--- src/rtl/serial_tx.sv ---
`default_nettype none
// ============================================================================
//  Module      : serial_tx
//  Description : Parallel-to-serial frame transmitter. Accepts a WIDTH-bit
//                word on a ready/load handshake and sends a start bit (0),
//                the data bits LSB first, then a stop bit (1). Each line bit
//                is held for CLKS_PER_BIT clocks.
//  Revision    : 1.0 - initial release
// ============================================================================
module serial_tx #(
    parameter int WIDTH        = 8,
    parameter int CLKS_PER_BIT = 4
) (
    input  logic             clk,
    input  logic             rst,
    input  logic [WIDTH-1:0] din,
    input  logic             load,
    output logic             ready,
    output logic             q,
    output logic             busy,
    output logic             done
);

    localparam int c_BIT_W  = $clog2(WIDTH + 1);
    localparam int c_BAUD_W = $clog2(CLKS_PER_BIT + 1);

    localparam logic [c_BIT_W-1:0]  c_BIT_LAST  = c_BIT_W'(WIDTH - 1);
    localparam logic [c_BAUD_W-1:0] c_BAUD_LAST = c_BAUD_W'(CLKS_PER_BIT - 1);

    typedef enum logic [1:0] {
        S_IDLE  = 2'd0,
        S_START = 2'd1,
        S_DATA  = 2'd2,
        S_STOP  = 2'd3
    } state_t;

    state_t               r_state;
    state_t               w_state_nxt;
    logic [WIDTH-1:0]     r_shift;
    logic [WIDTH-1:0]     w_shift_nxt;
    logic [WIDTH-1:0]     w_shift_sh;
    logic [c_BIT_W-1:0]   r_bit_cnt;
    logic [c_BIT_W-1:0]   w_bit_cnt_nxt;
    logic [c_BAUD_W-1:0]  r_baud_cnt;
    logic [c_BAUD_W-1:0]  w_baud_cnt_nxt;
    logic                 r_q;
    logic                 w_q_nxt;
    logic                 r_done;
    logic                 w_done_nxt;
    logic                 w_bit_end;

    // Handshake flags come straight from the state register.
    assign ready = (r_state == S_IDLE);
    assign busy  = ~ready;
    assign q     = r_q;
    assign done  = r_done;

    assign w_bit_end  = (r_baud_cnt == c_BAUD_LAST);
    assign w_shift_sh = r_shift >> 1;

    // State, datapath and registered line outputs; reset overrides everything.
    always_ff @(posedge clk) begin
        if (rst) begin
            r_state    <= S_IDLE;
            r_shift    <= '0;
            r_bit_cnt  <= '0;
            r_baud_cnt <= '0;
            r_q        <= 1'b1;
            r_done     <= 1'b0;
        end else begin
            r_state    <= w_state_nxt;
            r_shift    <= w_shift_nxt;
            r_bit_cnt  <= w_bit_cnt_nxt;
            r_baud_cnt <= w_baud_cnt_nxt;
            r_q        <= w_q_nxt;
            r_done     <= w_done_nxt;
        end
    end

    // Next-state logic; q is computed for the state being entered so that the
    // registered line changes in the same cycle as the state.
    always_comb begin
        w_state_nxt    = r_state;
        w_shift_nxt    = r_shift;
        w_bit_cnt_nxt  = r_bit_cnt;
        w_baud_cnt_nxt = r_baud_cnt;
        w_q_nxt        = 1'b1;
        w_done_nxt     = 1'b0;

        case (r_state)
            S_IDLE: begin
                if (load) begin
                    w_state_nxt    = S_START;
                    w_shift_nxt    = din;
                    w_bit_cnt_nxt  = '0;
                    w_baud_cnt_nxt = '0;
                    w_q_nxt        = 1'b0;
                end
            end

            S_START: begin
                w_q_nxt = 1'b0;
                if (w_bit_end) begin
                    w_state_nxt    = S_DATA;
                    w_bit_cnt_nxt  = '0;
                    w_baud_cnt_nxt = '0;
                    w_q_nxt        = r_shift[0];
                end else begin
                    w_baud_cnt_nxt = r_baud_cnt + c_BAUD_W'(1);
                end
            end

            S_DATA: begin
                w_q_nxt = r_shift[0];
                if (w_bit_end) begin
                    w_baud_cnt_nxt = '0;
                    w_shift_nxt    = w_shift_sh;
                    if (r_bit_cnt == c_BIT_LAST) begin
                        w_state_nxt   = S_STOP;
                        w_bit_cnt_nxt = '0;
                        w_q_nxt       = 1'b1;
                    end else begin
                        w_bit_cnt_nxt = r_bit_cnt + c_BIT_W'(1);
                        w_q_nxt       = w_shift_sh[0];
                    end
                end else begin
                    w_baud_cnt_nxt = r_baud_cnt + c_BAUD_W'(1);
                end
            end

            S_STOP: begin
                w_q_nxt = 1'b1;
                if (w_bit_end) begin
                    w_state_nxt    = S_IDLE;
                    w_baud_cnt_nxt = '0;
                    w_bit_cnt_nxt  = '0;
                    w_done_nxt     = 1'b1;
                end else begin
                    w_baud_cnt_nxt = r_baud_cnt + c_BAUD_W'(1);
                end
            end

            default: begin
                w_state_nxt = S_IDLE;
            end
        endcase
    end

endmodule
`default_nettype wire

--- config.mk ---
export PLATFORM = ihp-sg13g2
export DESIGN_NAME = serial_tx
export DESIGN_NICKNAME = d
export VERILOG_FILES = /design/src/rtl/serial_tx.sv
export SDC_FILE = /design/constraint.sdc
export NUM_CORES = 1
export LEC_CHECK = 0
export ABC_AREA = 0
export BUFFER_PORTS_ARGS = -buffer_cell sg13g2_buf_2
export CAP_MARGIN = 5
export CORE_MARGIN = 20
export CORE_UTILIZATION = 42
export CTS_CLUSTER_DIAMETER = 50
export DETAILED_ROUTE_END_ITERATION = 8
export PLACE_DENSITY = 0.63
export SETUP_SLACK_MARGIN = 0.2
export SYNTH_ARGS = -nofsm -noshare
export SYNTH_HDL_FRONTEND = slang
export SYNTH_SLANG_ARGS = --single-unit
--- constraint.sdc ---
create_clock -name clk -period 1.65 [get_ports clk]
set_input_delay 0.0825 -clock clk [delete_from_list [all_inputs] [get_ports clk]]
set_output_delay 0.0825 -clock clk [all_outputs]
set_load 0.05 [all_outputs]
* After elaboration in Yosys (flattened, before gate mapping)
Cells that the tools add are included. W data, S select, Z words.
Operators by class: mux-type cells 23, shift-type cells 0, $lt $le $gt $ge 0, equal/unequal tests 11, add/sub/neg operators 2, reduce and logical (&&, ||, !) cells 8, bitwise logic cells 2, div/mod/pow operators 0, $mul 0
Operators by type and width (number):
- $mux W4 | 4
- $mux W8 | 2
- $pmux W8 S2 | 1
- $pmux W4 S3 | 1
- $mux W2 | 5
- $ne A2 B2 Y1 const B | 5
- $pmux W2 S4 | 1
- $mux W3 | 2
- $pmux W3 S2 | 1
- $reduce_and A3 Y1 | 2
- $mux W1 | 5
- $reduce_and A5 Y1 | 1
- $add A4 B1 Y4 const B | 1
- $eq A2 B2 Y1 const B | 2
- $eq A4 B3 Y1 const B | 1
- $pmux W1 S4 | 1
- $reduce_or A2 Y1 | 2
- $add A3 B1 Y3 const B | 1
- $eq A3 B2 Y1 const B | 1
- $reduce_or A3 Y1 | 1
- $eq A2 B1 Y1 const B | 1
- $logic_not A2 Y1 | 1
- $ne A2 B1 Y1 const B | 1
- $not A1 Y1 | 2
- $reduce_bool A2 Y1 | 1
Storage, ports and cells: bits in writable memories 0, memory bits (read-only) 0, bits in registers 19, memories kept 0, logic and storage cells 52, latch bits 0

* Depth between registers and ports, before layout
Gate-level depths: netlist of run 1.
word-level depth 4, depth in mapped cells 6

* Worst setup path before layout of run 1
Ideal clock, no wire load.
kind register to register, from register r_state[0], to register r_baud_cnt[1], slack 485 ps, path buffers 1, clock period less this slack 1165 ps, arrival time 1038 ps, stages on the path, launching flop included 7, path through dfrbpq_1 -> or2_1 -> buf_1 -> inv_1 -> nor2_1 -> o21ai_1 -> a21oi_1
Between the ends: elaborated cells on any way between the ends 7, those cells by class eq/ne (4); mux (1); reduce/logical (2)
RTL lines:
- from (decl) | line 37 | state_t r_state;
- from (signal assigned) | line 71 | r_state <= w_state_nxt;
- $logic_not A2 Y1 *
- via ready | line 18 | output logic ready,
- $pmux W3 S2 or $ne A2 B2 Y1 (tied branches)
- to (signal assigned) | line 74 | r_baud_cnt <= w_baud_cnt_nxt;
- to (decl) | line 44 | logic [c_BAUD_W-1:0] r_baud_cnt;
The timed path passes the listed nets; every way through them passes the cells marked *. A chain may end at the register's enable or synchronous reset.

* Worst setup path after layout of run 1
from register r_baud_cnt[0], to register r_shift[6]
Between the ends: word-level cells in the longest chain between the ends 3
Ends and longest elaborated chain:
- $eq A3 B2 Y1 | line 58 | assign w_bit_end = (r_baud_cnt == c_BAUD_LAST);
- $ne A2 B2 Y1 (no line)
- $reduce_and A3 Y1 (no line)
- to (signal assigned) | line 72 | r_shift <= w_shift_nxt;
- to (decl) | line 39 | logic [WIDTH-1:0] r_shift;
No other way between the ends.

==> results list, run 1 <==
- Worst relative slew slack: 89.2%
* Share of the synthesized netlist area taken by xor and xnor gates: 0.767%
- Chain of cells forming the critical path: nand3b_1 -> o21ai_1 -> nand2_2 -> a221oi_1
- Post-CTS Hold Buffers: 0
- Type of the worst setup path: reg2reg
* Compound-gate portion of the synthesized area: 18.8%
* Maximum fanout along the worst path: 8
- First-pass GRT wire length: 5260 um
- Number of nets with antenna violations after routing: 0
- Fraction of layout cells with a size suffix above 1: 12.7%
- The number of gates resized after CTS was 0.
- In this run the standard cell core region covers 4290 um2.
- The routed design has 3110 um of wire.
- DR DRC count: 0
- Top layer used by detailed routing: Metal4
- Metal2 wire length: 1740 um
- Final worst path period share: 72.8%
* Post-DP HPWL: 2480 um
- Averaged over all synthesized cells, the footprint is 15.0 um2.
* Hold crit path type: in2reg
- Final-report setup violation count: 0
- Leakage power of the design: 131 nW
- Endpoint type of the worst setup path: flop
- Number of rows in the core area: 17
* Antenna fix cells: 0
- The initial utilization of the core area, before any placement, comes to 44.1%.
* Setup_tns: 0 ps
- Global routing finished with a remaining overflow of 0.
- Across the run, the number of max-cap violations was 0.
* Worst Max-Slew Pin Slew: 272 ps
- IR Drop Worst-Case VDD: 3020 uV
- Post-synth cell types: 24
- In the final design database the tool counted 177 nets.
* Clock slew at reported path FFs: 60 ps
- The largest individual stage delay along the critical path comes from the cell nand3b_1.
* Area added between synthesis and finish: 16.3%
- Metal4 routed WL: 46 um
* Overall die width: 107 um
- Synthesized instance count: 126
* Power per Cell Area: 408 nW/um2
- After layout, the minimum clock period comes to 1200 ps.
- For this block, the via count after detailed routing is 891.
- TritonCTS built the clock tree.
- The routed design uses 1320 um of Metal3 wire.
* Max-fanout violation count: 0
* Data required time at the worst endpoint: 1700 ps
* Biggest area contributors in the synthesized netlist: dfrbpq_1 49%, nor2_1 8.8%, a221oi_1 7.7%
- Share of Yosys cell area claimed by the top area cell type: 49.2%
- The die is 107 um tall.
- The kind of cell with the highest combined delay along the critical path is simple AND/OR/NAND/NOR gates.
- The clock arrives with 6.14 ps of skew.
- Worst skew pair latency: 190 ps
- Max frequency: 832 MHz
* Sequential share of the synthesized area: 49.2%
- Avg WL per Cell: 18.8 um
- Worst path arrival time: 1250 ps
- Kind of launch point of the worst setup path: flop
* Port bufs: 14
- In the global route stage, overall resource usage came out at 4.36%.
- Number of antenna violations at the first check in global routing: 0
- On the final layout, the worst hold slack is 62.1 ps.
- By area, the combinational part of the netlist is dominated by simple AND/OR/NAND/NOR gates.
* Post-synthesis mux area share: 0.959%
- Num CTS Buffers: 5
- Pre-Repair DR Iteration Count: 4
- RSZ-0062 raised after global routing: no
* Largest area contributor in the synthesized netlist: dfrbpq_1
* Run status: finished, final reports clean
- 15 I/O pins were placed.
- Synth warn: 1
* Sinks on the clock net: 19
* Max Root-Sink Buffers: 2
- In this run the number of H-tree levels came out at 2.
- Final RePlAce weighted congestion: 0.475
- Number of vias per cell after detailed routing: 5.40
* Buffer count from post-CTS setup fixing: 0
- For this run, the slowest stage of the critical path takes 270 ps.
- Floorplan die area: 11500 um2
* Final Hold Fails: 0
- The count of final max-slew check failures came to 0.
* Mapped cell area: 1890 um2
- Across the placement rows, the number of tap cells is 0.
* Largest net degree at the start of global routing: 9
- Number of DRC markers after the initial detailed-route iteration: 53
- Together, buffers and inverters on the worst path number 0.
- The via count of the first global-routing pass is 914.
- Simple-gate share of the synthesized area: 22.3%
- Yosys reg bits: 19
- The tree is rooted in a buf_2.
[placed cells by master (no fill, tap or decap), drive strengths merged]
master / synthesis / routed
o21ai: 7 / 7
nand2b: 4 / 4
inv: 14 / 15
nand3b: 3 / 3
or4: 1 / 1
nor4: 1 / 1
a221oi: 10 / 10
a22oi: 1 / 1
nand4: 1 / 1
dfrbpq: 19 / 19
buf: 8 / 28
tiehi: 1 / 19
mux2: 1 / 1
and2: 5 / 5
xnor2: 1 / 1
nor2b: 5 / 5
nand2: 2 / 2
or2: 1 / 1
nor3: 3 / 3
nor2: 23 / 23
a21oi: 15 / 15
[layer usage]
layer   global-route usage [%]  vias to the layer above
Metal4                       0                        0
Metal1                       -                      500
Metal5                       0                        -
Metal3                    6.43                       12
Metal2                    11.7                      379
[kinds of logic (layout without fill, tap and decap cells)]
kind of cell | count (synthesis) | in the layout
AOI/OAI and AO/OA | 33 | 33
xor gates and xnor gates | 1 | 1
buffers and inverters | 22 | 43
DFF | 19 | 19
muxes | 1 | 1
other | 1 | 19
and+or+nand+nor | 49 | 49
[sequential cells by signal, summed over array words and instances (netlist names)]
| name | count |
|---|---|
| r_state | 2 |
| done | 1 |
| r_shift | 8 |
| r_bit_cnt | 4 |
| r_baud_cnt | 3 |
| q | 1 |
[cells in the mapped netlist]
master    number
dfrbpq_1      19
nand2_1        1
nor4_1         1
nand4_1        1
tiehi          1
a221oi_1      10
or4_1          1
nand2b_1       4
xnor2_1        1
buf_2          1
nand2_2        1
nor3_1         3
buf_4          1
mux2_1         1
o21ai_1        7
nor2b_1        5
and2_1         5
a22oi_1        1
buf_1          6
inv_1         14
nand3b_1       3
nor2_1        23
a21oi_1       15
or2_1          1
[where the power goes]
group          internal (W)  total (W)  switching (W)
Combinational     0.0000324  0.0000883      0.0000559
Sequential         0.000645   0.000651     0.00000603
Clock             0.0000620   0.000159      0.0000966
[worst paths after layout]
| check | start | endpoint | slack (ps) | cells after the start |
|---|---|---|---|---|
| worst min register to register | r_baud_cnt[2] | r_baud_cnt[2] | 280 | 2 |
| worst max register to register | r_baud_cnt[0] | r_shift[6] | 450 | 4 |
| worst max-delay path | r_baud_cnt[0] | r_shift[6] | 450 | 4 |
| worst min-delay path | rst | r_baud_cnt[1] | 60 | 2 |
[stage by stage]
| step | setup WS, ps | power [W] | area [um2] | utilization [%] | cells |
|---|---|---|---|---|---|
| floorplan | 485 | 0.000724 | 2020 | - | 144 |
| global placement | 506 | 0.000748 | 2150 | 50.1 | 159 |
| detailed placement | 444 | 0.000750 | 2150 | 50.1 | 159 |
| CTS | 421 | 0.000906 | 2200 | 51.3 | 165 |
| global route | 248 | 0.000935 | 2200 | 51.3 | 165 |
| finish | 448 | 0.000898 | 2200 | 51.3 | 165 |
[area by class of cell]
class	instances	area [um2]
clock buffers	5	45.4
multi-input cells	84	811
fillers	286	2090
flip-flops and latches	19	931
inverters	14	76.2
tie cells	19	138
clock inverters	1	5.44
repair buffers	23	194
Power figures use the tool's default switching activity.
==> run 2, diff against run 1 <==
--- a/config.mk
+++ b/config.mk
@@ -5,14 +5,14 @@
 export SDC_FILE = /design/constraint.sdc
 export NUM_CORES = 1
 export LEC_CHECK = 0
-export ABC_AREA = 0
+export ABC_AREA = 1
 export BUFFER_PORTS_ARGS = -buffer_cell sg13g2_buf_2
 export CAP_MARGIN = 5
 export CORE_MARGIN = 20
 export CORE_UTILIZATION = 42
 export CTS_CLUSTER_DIAMETER = 50
 export DETAILED_ROUTE_END_ITERATION = 8
-export PLACE_DENSITY = 0.63
+export PLACE_DENSITY = 0.66
 export SETUP_SLACK_MARGIN = 0.2
 export SYNTH_ARGS = -nofsm -noshare
 export SYNTH_HDL_FRONTEND = slang
==> constraint.sdc (replaced) <==
create_clock -name clk -period 1.1 [get_ports clk]
set_input_delay 0.055 -clock clk [delete_from_list [all_inputs] [get_ports clk]]
set_output_delay 0.055 -clock clk [all_outputs]
set_load 0.05 [all_outputs]
==> results list, run 2 <==
- The area of the die came to 11400 um2 (was 11500 um2).
- The remaining antenna violation count after routing came to 0 (unchanged).
- The data arrival time of the critical path is 1030 ps (was 1250 ps).
- Multi-input combinational cell area: 840 um2 (was 811 um2)
- Final Hold Fails: 0 (unchanged)
- Final-report setup violation count: 0 (unchanged)
- The number of clock sinks came to 19 (unchanged).
- Largest net degree at the start of global routing: 9 (unchanged)
* TritonCTS clock tree: done (unchanged)
* Number of flip-flops under the largest register name: 8 (unchanged)
* Largest regs: r_shift: 8 flops, r_bit_cnt: 4 flops, r_baud_cnt: 3 flops (unchanged)
- Num CTS Buffers: 5 (unchanged)
- The number of placed instances, taps included was 164 (was 159).
* Overall die width: 107 um (about the same)
* Metal4 routed WL: 86 um (was 46 um)
- Post-CTS Hold Buffers: 0 (unchanged)
- Data required time at the worst endpoint: 1180 ps (was 1700 ps)
* Worst Max-Slew Pin Slew: 178 ps (was 272 ps)
- Antenna fix cells: 0 (unchanged)
* Leakage power of the design: 108 nW (was 131 nW)
- The worst-case clock skew is 6.80 ps (was 6.14 ps).
- The most numerous cell in the Yosys netlist was dfrbpq_1 (was nor2_1).
* Synthesized instance count: 130 (was 126)
- The power per standard cell area came to 568 nW/um2 (was 408 nW/um2).
- The combined area of all synthesized cells came to 1870 um2 (was 1890 um2).
- Type of the worst setup path: reg2reg (unchanged)
- Final RePlAce weighted congestion: 0.506 (was 0.475)
- The predominant post-synthesis flop cell was dfrbpq_1 (unchanged).
- IR Drop Worst-Case VDD: 4800 uV (was 3020 uV)
- Endpoint type of the worst setup path: flop (unchanged)
* Fraction of layout cells with a size suffix above 1: 31.4% (was 12.7%)
* Setup_tns: 0 ps (unchanged)
- CTS Root Cell: buf_2 (unchanged)
- The total number of nets in the final design was 201 (was 177).
- The sequential-to-total area share from yosys stat is 49.7% (was 49.2%).
* Commonest cells after routing, fill and taps aside: 22 x buf_2, 20 x buf_1, 19 x tiehi (was 23 x nor2_1, 20 x buf_2, 19 x dfrbpq_1, 19 x tiehi)
* Final WL: 3500 um (was 3110 um)
- The Metal2 routed wirelength after detailed routing was 2020 um (was 1740 um).
- The number of DRC markers in iteration 0 was 45 (was 53).
- The clock latency at the later pin of the worst-skew pair was 200 ps (was 190 ps).
* Kind of launch point of the worst setup path: flop (unchanged)
- Number of vias per cell after detailed routing: 5.03 (was 5.40)
* Max frequency: 1060 MHz (was 832 MHz)
* Largest register by flop count: r_shift (unchanged)
- Area of the core: 4010 um2 (was 4290 um2)
- Layout Cells excl Fill: 191 (was 165)
- The overflow left after global routing came to 0 (unchanged).
- The max-fanout violation count was 0 (unchanged).
* First-pass GRT wire length: 5490 um (was 5260 um)
- The via count of the first global-routing pass was 943 (was 914).
* Port bufs: 14 (unchanged)
- Most frequent cells after synthesis: 19 x dfrbpq_1, 18 x nand2_1, 18 x nor2_1 (was 23 x nor2_1, 19 x dfrbpq_1, 15 x a21oi_1).
- Initial cell density of the core: 46.7% (was 44.1%)
* Post-synthesis area per instance: 14.4 um2 (was 15.0 um2)
- Max Root-Sink Buffers: 2 (unchanged)
- Post-DP HPWL: 2450 um (was 2480 um)
- Hold crit path type: in2reg (unchanged)
- The largest fanout on the critical path is 6 (was 8).
* Dpl cell area: 2130 um2 (was 2150 um2)
- The most common cell after layout, fill and taps aside was buf_2 (was nor2_1).
- Metal3 routed WL: 1390 um (was 1320 um)
* Area added between synthesis and finish: 31.0% (was 16.3%)
- The number of synthesized register bits was 19 (unchanged).
* Top-Level Pins: 15 (unchanged)
- The cell taking the most area after synthesis is dfrbpq_1 (unchanged).
- Final Critical Period: 944 ps (was 1200 ps)
* RSZ-0062 raised after global routing: yes (was no)
- Detailed-route via count: 960 (was 891)
* Tot GR Track Use: 4.64% (was 4.36%)
- The site row count came to 16 (was 17).
- Sequential standard cell area: 936 um2 (was 931 um2)
- The tap cell instance count was 0 (unchanged).
* Number of maximum-capacitance constraint violations: 0 (unchanged)
* Final-layout fill cell count: 226 (was 286)
- Synth warn: 1 (unchanged)
- The area of all placed cells without fillers came to 2450 um2 (was 2200 um2).
- The detailed-route DRC error count was 0 (unchanged).
* Number of slew-limit violations in the final report: 0 (unchanged)
- The number of antenna violations at the first check in global routing was 0 (unchanged).
- Run status: finished, final reports clean (unchanged).
- Avg WL per Cell: 18.3 um (was 18.8 um)
* Worst relative slew slack: 92.9% (was 89.2%)
- Biggest area contributors in the synthesized netlist: dfrbpq_1 50%, a21oi_1 7.8%, nand2_1 7.0% (was dfrbpq_1 49%, nor2_1 8.8%, a221oi_1 7.7%)
- Post-synth cell types: 21 (was 24)
* CTS H-tree depth: 2 (unchanged)
- The height of the die came to 107 um (about the same).
- The number of detailed-routing iterations run before antenna repair came to 4 (unchanged).
- Final worst path period share: 85.8% (was 72.8%)
- The clock transition time at the flip-flop clock pins of the worst setup and hold paths was 60 ps (about the same).
* Share of Yosys cell area claimed by the top area cell type: 49.7% (was 49.2%)
==> run 2: path summary, 6_finish.rpt <==
path | start | end | slack, ps | cells past startpoint
setup / recovery | r_baud_cnt[2] | r_shift[4] | 160 | 8
hold / removal | rst | r_bit_cnt[2] | 30 | 2
setup reg to reg | r_baud_cnt[2] | r_shift[4] | 160 | 8
hold reg to reg | r_bit_cnt[3] | r_bit_cnt[3] | 300 | 2
==> run 2: per-layer routing <==
| layer | GRT usage [%] | part of all wire [%] |
|---|---|---|
| Metal5 | 0 | 0 |
| Metal4 | 0 | 2.5 |
| Metal3 | 6.39 | 40 |
| Metal2 | 13.0 | 58 |
==> run 2: critical path: stages, from the launching register on <==
cell and delay (ps):
dfrbpq_2 200, inv_4 30, nand3_1 80, buf_4 100, nand2_2 30, nand2_2 130
buf_8 130, a21oi_2 60, and2_1 90
==> run 2: cells by family (layout without fill, tap and decap cells) <==
kind of cell / Yosys count / in the layout / synth area share [%]
buffers and inverters: 21 / 64 / 8.53
and+or+nand+nor: 63 / 63 / 27.7
DFF: 19 / 19 / 49.7
AOI/OAI and AO/OA: 26 / 26 / 13.7
other: 1 / 19 / 0.388
==> run 2: cell type report <==
type                       instances  area share (%)
multi-input combinational         89            34.2
clock buffer                       7            2.44
timing repair buffer              38            14.1
inverter                          18            5.18
clock inverter                     1           0.222
tie                               19            5.62
sequential                        19            38.2
==> run 2: power breakdown <==
group / switching, W / internal (W) / total [W]
sequential: 0.00000980 / 0.000961 / 0.000971
clock: 0.000159 / 0.000113 / 0.000272
combinational: 0.0000909 / 0.0000599 / 0.000151
total: 0.000259 / 0.00113 / 0.00139
==> run 2: metrics by stage <==
| step | hold WS [ps] | total power (W) | util, % | setup WS [ps] |
|---|---|---|---|---|
| 5_1_grt | 3.50 | 0.00146 | 61.2 | 83.7 |
| 6_report | 27.7 | 0.00139 | 61.2 | 156 |
| 2_1_floorplan | 167 | 0.00107 | - | 125 |
| 4_1_cts | 10.6 | 0.00139 | 58.1 | 166 |
| 3_5_place_dp | 229 | 0.00111 | 53.2 | 102 |
| 3_3_place_gp | 239 | 0.00110 | 53.2 | 154 |
==> run 2: timing repair <==
item	in CTS	in global routing
setup buffers	10	9
pin swaps	7	6
gates resized for setup	10	16
endpoints found under the setup margin	11	15
==> run 3, diff against run 2 <==
--- a/config.mk
+++ b/config.mk
@@ -5,14 +5,12 @@
 export SDC_FILE = /design/constraint.sdc
 export NUM_CORES = 1
 export LEC_CHECK = 0
-export ABC_AREA = 1
 export BUFFER_PORTS_ARGS = -buffer_cell sg13g2_buf_2
 export CAP_MARGIN = 5
-export CORE_MARGIN = 20
-export CORE_UTILIZATION = 42
+export CORE_UTILIZATION = 27
 export CTS_CLUSTER_DIAMETER = 50
 export DETAILED_ROUTE_END_ITERATION = 8
-export PLACE_DENSITY = 0.66
+export PLACE_DENSITY = 0.46
 export SETUP_SLACK_MARGIN = 0.2
 export SYNTH_ARGS = -nofsm -noshare
 export SYNTH_HDL_FRONTEND = slang
==> results list, run 3 (synthesis results as in run 1) <==
* Number of cells on the worst reg-to-reg path: 5 (was 8)
* Share of the core filled with cells in the final layout: 37.2% (was 61.2%)
* TritonCTS clock tree: done (unchanged)
- The number of flip-flops under the largest register name is 8 (unchanged).
- Setup_tns: 0 ps (unchanged)
- Number of rows in the core area: 21 (was 16)
- Chain of cells forming the critical path: nand3b_1 -> buf_2 -> mux2_1 -> a221oi_1 -> nor2_1 (was inv_4 -> nand3_1 -> buf_4 -> nand2_2 -> nand2_2 -> buf_8 -> a21oi_2 -> and2_1)
* Overall die width: 119 um (was 107 um)
- RSZ-0062 raised after global routing: yes (unchanged).
- The via count of the first global-routing pass was 955 (was 943).
- The data arrival time of the critical path is 1030 ps (about the same).
- Area added between synthesis and finish: 29.4% (was 31.0%)
- The period utilization came to 86.6% (was 85.8%).
- Final Hold Fails: 0 (unchanged)
- The total number of nets in the final design is 189 (was 201).
* Type of the worst setup path: reg2reg (unchanged)
- The detailed-route wire length per cell is 19.5 um (was 18.3 um).
* Worst Max-Slew Pin Slew: 159 ps (was 178 ps)
- Number of maximum-capacitance constraint violations: 0 (unchanged)
- The total length of routed Metal4 wires was 36 um (was 86 um).
* Worst relative slew slack: 93.7% (was 92.9%)
- The half-perimeter wire length after placement came to 2520 um (was 2450 um).
* Kind of launch point of the worst setup path: flop (unchanged)
- The worst min-delay path category was in2reg (unchanged).
* Overall power: 0.00150 W (was 0.00139 W)
* Power per Cell Area: 614 nW/um2 (was 568 nW/um2)
- Area of the core: 6590 um2 (was 4010 um2)
- The overflow left after global routing came to 0 (unchanged).
* Initial cell density of the core: 28.7% (was 46.7%)
* Setup Skew: 5.51 ps (was 6.80 ps)
- The worst vdd rail ir drop was 3020 uV (was 4800 uV).
- DR DRC count: 0 (unchanged)
- Detailed-route via count: 976 (was 960)
- Number of vias per cell after detailed routing: 5.45 (was 5.03)
- The count of final max-slew check failures is 0 (unchanged).
- The clock tree root buffer cell is buf_4 (was buf_2).
- The category of the worst setup path capture point is a flop (unchanged).
- The Metal2 routed wirelength after detailed routing came to 1880 um (was 2020 um).
- The cell with the largest stage delay on the worst path is dfrbpq_1 (was dfrbpq_2).
* Largest register by flop count: r_shift (unchanged)
- The proportion of total power due to net switching came to 17.8% (was 18.6%).
- The fraction of final layout cells sized beyond drive strength 1 was 22.9% (was 31.4%).
* Data required time at the worst endpoint: 1180 ps (about the same)
- Placed Cells incl. Taps: 162 (was 164)
- The height of the die is 119 um (was 107 um).
- The number of antenna violations at the first check in global routing is 0 (unchanged).
- Commonest cells after routing, fill and taps aside: 19 x nor2_1, 19 x tiehi, 18 x buf_2 (was 22 x buf_2, 20 x buf_1, 19 x tiehi)
* Sinks on the clock net: 19 (unchanged)
- Tapcells: 0 (unchanged)
- The max-fanout violation count is 0 (unchanged).
- The maximum clock frequency is 1050 MHz (was 1060 MHz).
- Pre-Repair DR Iteration Count: 4 (unchanged)
- The area of the die came to 14100 um2 (was 11400 um2).
- Switching power summed over all nets: 0.000268 W (was 0.000259 W)
* Hold Slack: 27.6 ps (was 27.7 ps)
- Layout Cells excl Fill: 179 (was 191)
- Tot GR Track Use: 3.62% (was 4.64%)
- The minimum clock period after layout was 953 ps (was 944 ps).
- Number of logic stages on the critical path including buffering: 5 (was 8)
- Crit path launch: r_baud_cnt[2] (unchanged)
- Worst setup path end: r_bit_cnt[1] (was r_shift[4])
- Reg-to-reg setup timing slack: 150 ps (was 160 ps)
- Final RePlAce weighted congestion: 0.454 (was 0.506)
* Run status: finished, final reports clean (unchanged)
- Reg-to-reg critical path endpoint: r_bit_cnt[1] (was r_shift[4])
- Antenna fix cells: 0 (unchanged)
* Port bufs: 14 (unchanged)
* Top-Level Pins: 15 (unchanged)
* Number of nets with antenna violations after routing: 0 (unchanged)
* Max Root-Sink Buffers: 2 (unchanged)
- The category of cells accounting for the largest share of critical-path delay is simple AND/OR/NAND/NOR gates (unchanged).
- The sequential cell fraction of total power is 65.2% (was 69.6%).
- Clock share of power: 23.7% (was 19.5%)
- Largest regs: r_shift: 8 flops, r_bit_cnt: 4 flops, r_baud_cnt: 3 flops (unchanged).
- The largest net degree at the start of global routing is 9 (unchanged).
* Num CTS Buffers: 5 (unchanged)
- The wire length of the first global-routing pass is 5520 um (was 5490 um).
* Clock slew at reported path FFs: 40 ps (was 60 ps)
- Leakage power of the design: 267 nW (was 108 nW)
* Biggest cell delay along the critical path: 180 ps (was 200 ps)
* Share of total power in combinational logic: 11.0% (was 10.8%)
- The reg-to-reg startpoint is r_baud_cnt[2] (unchanged).
* Number of DRC markers after the initial detailed-route iteration: 32 (was 45)
- Final WL: 3490 um (was 3500 um)
- CTS H-tree depth: 2 (unchanged)
- The final number of setup-violating endpoints came to 0 (unchanged).
- Maximum fanout along the worst path: 4 (was 6)
- Internal power: 0.00123 W (was 0.00113 W)
* Total buffers and inverters traversed by the critical path: 1 (was 3)
- The Metal3 wire length was 1570 um (was 1390 um).
- Worst skew pair latency: 190 ps (was 200 ps)
* Post-CTS Hold Buffers: 0 (unchanged)
[run 3: cell count changes in the layout (fill, tap and decap cells not counted), moves of 7 or more]
cell	change
a221oi_1	+10
nand2_1	-11
nand3_1	-12
nor2_1	+7
nand2_2	-10
[run 3: area by class of cell]
class,count,area [um2]
timing repair buffer,35,359
tie,19,138
clock inverter,1,5.44
multi-input combinational,84,844
inverter,14,78.0
fill,436,4140
sequential,19,938
clock buffer,7,87.1
[run 3: through the flow]
| step | setup slack (ps) | cell area [um2] |
|---|---|---|
| finish | 147 | 2450 |
| global route | 70.1 | 2450 |
| CTS | 171 | 2340 |
| detailed placement | 126 | 2180 |
| global placement | 139 | 2180 |
| floorplan | 181 | 2040 |
[run 3: worst register-to-register path, stage delays in order (launching register included)]
cell      delay, ps
dfrbpq_1        180
nand3b_1        140
buf_2           130
mux2_1          170
a221oi_1        170
nor2_1           50
[run 3: power groups by stage]
stage	Sequential, W	Clock [W]	Combinational (W)
floorplan	0.000995	0	0.0000978
global placement	0.000994	0	0.000135
detailed placement	0.000995	0	0.000135
CTS	0.000984	0.000370	0.000143
global route	0.000981	0.000407	0.000183
finish	0.000980	0.000356	0.000166
[run 3: what timing repair did]
action / 4_1_cts / 5_1_grt
endpoints found under the setup margin: 18 / 19
setup buffers: 5 / 4
gates resized for setup: 12 / 11
pin swaps: 10 / 10
[run 3: how the worst min path moves through the flow]
stage,start,cells past startpoint,end
final,rst,2,r_shift[7]
after global routing,rst,2,r_shift[7]
after floorplan,load,3,r_baud_cnt[0]
after global placement,rst,2,r_shift[7]
after CTS,rst,2,r_shift[7]
after detailed placement,rst,2,r_shift[7]
[run 3: metal layers]
layer / track usage [%] / up-vias / share of wire (%)
Metal5: 0 / - / 0
Metal4: 0 / 0 / 1.0
Metal3: 6.25 / 10 / 45
Metal2: 8.49 / 435 / 54
Metal1: - / 531 / -
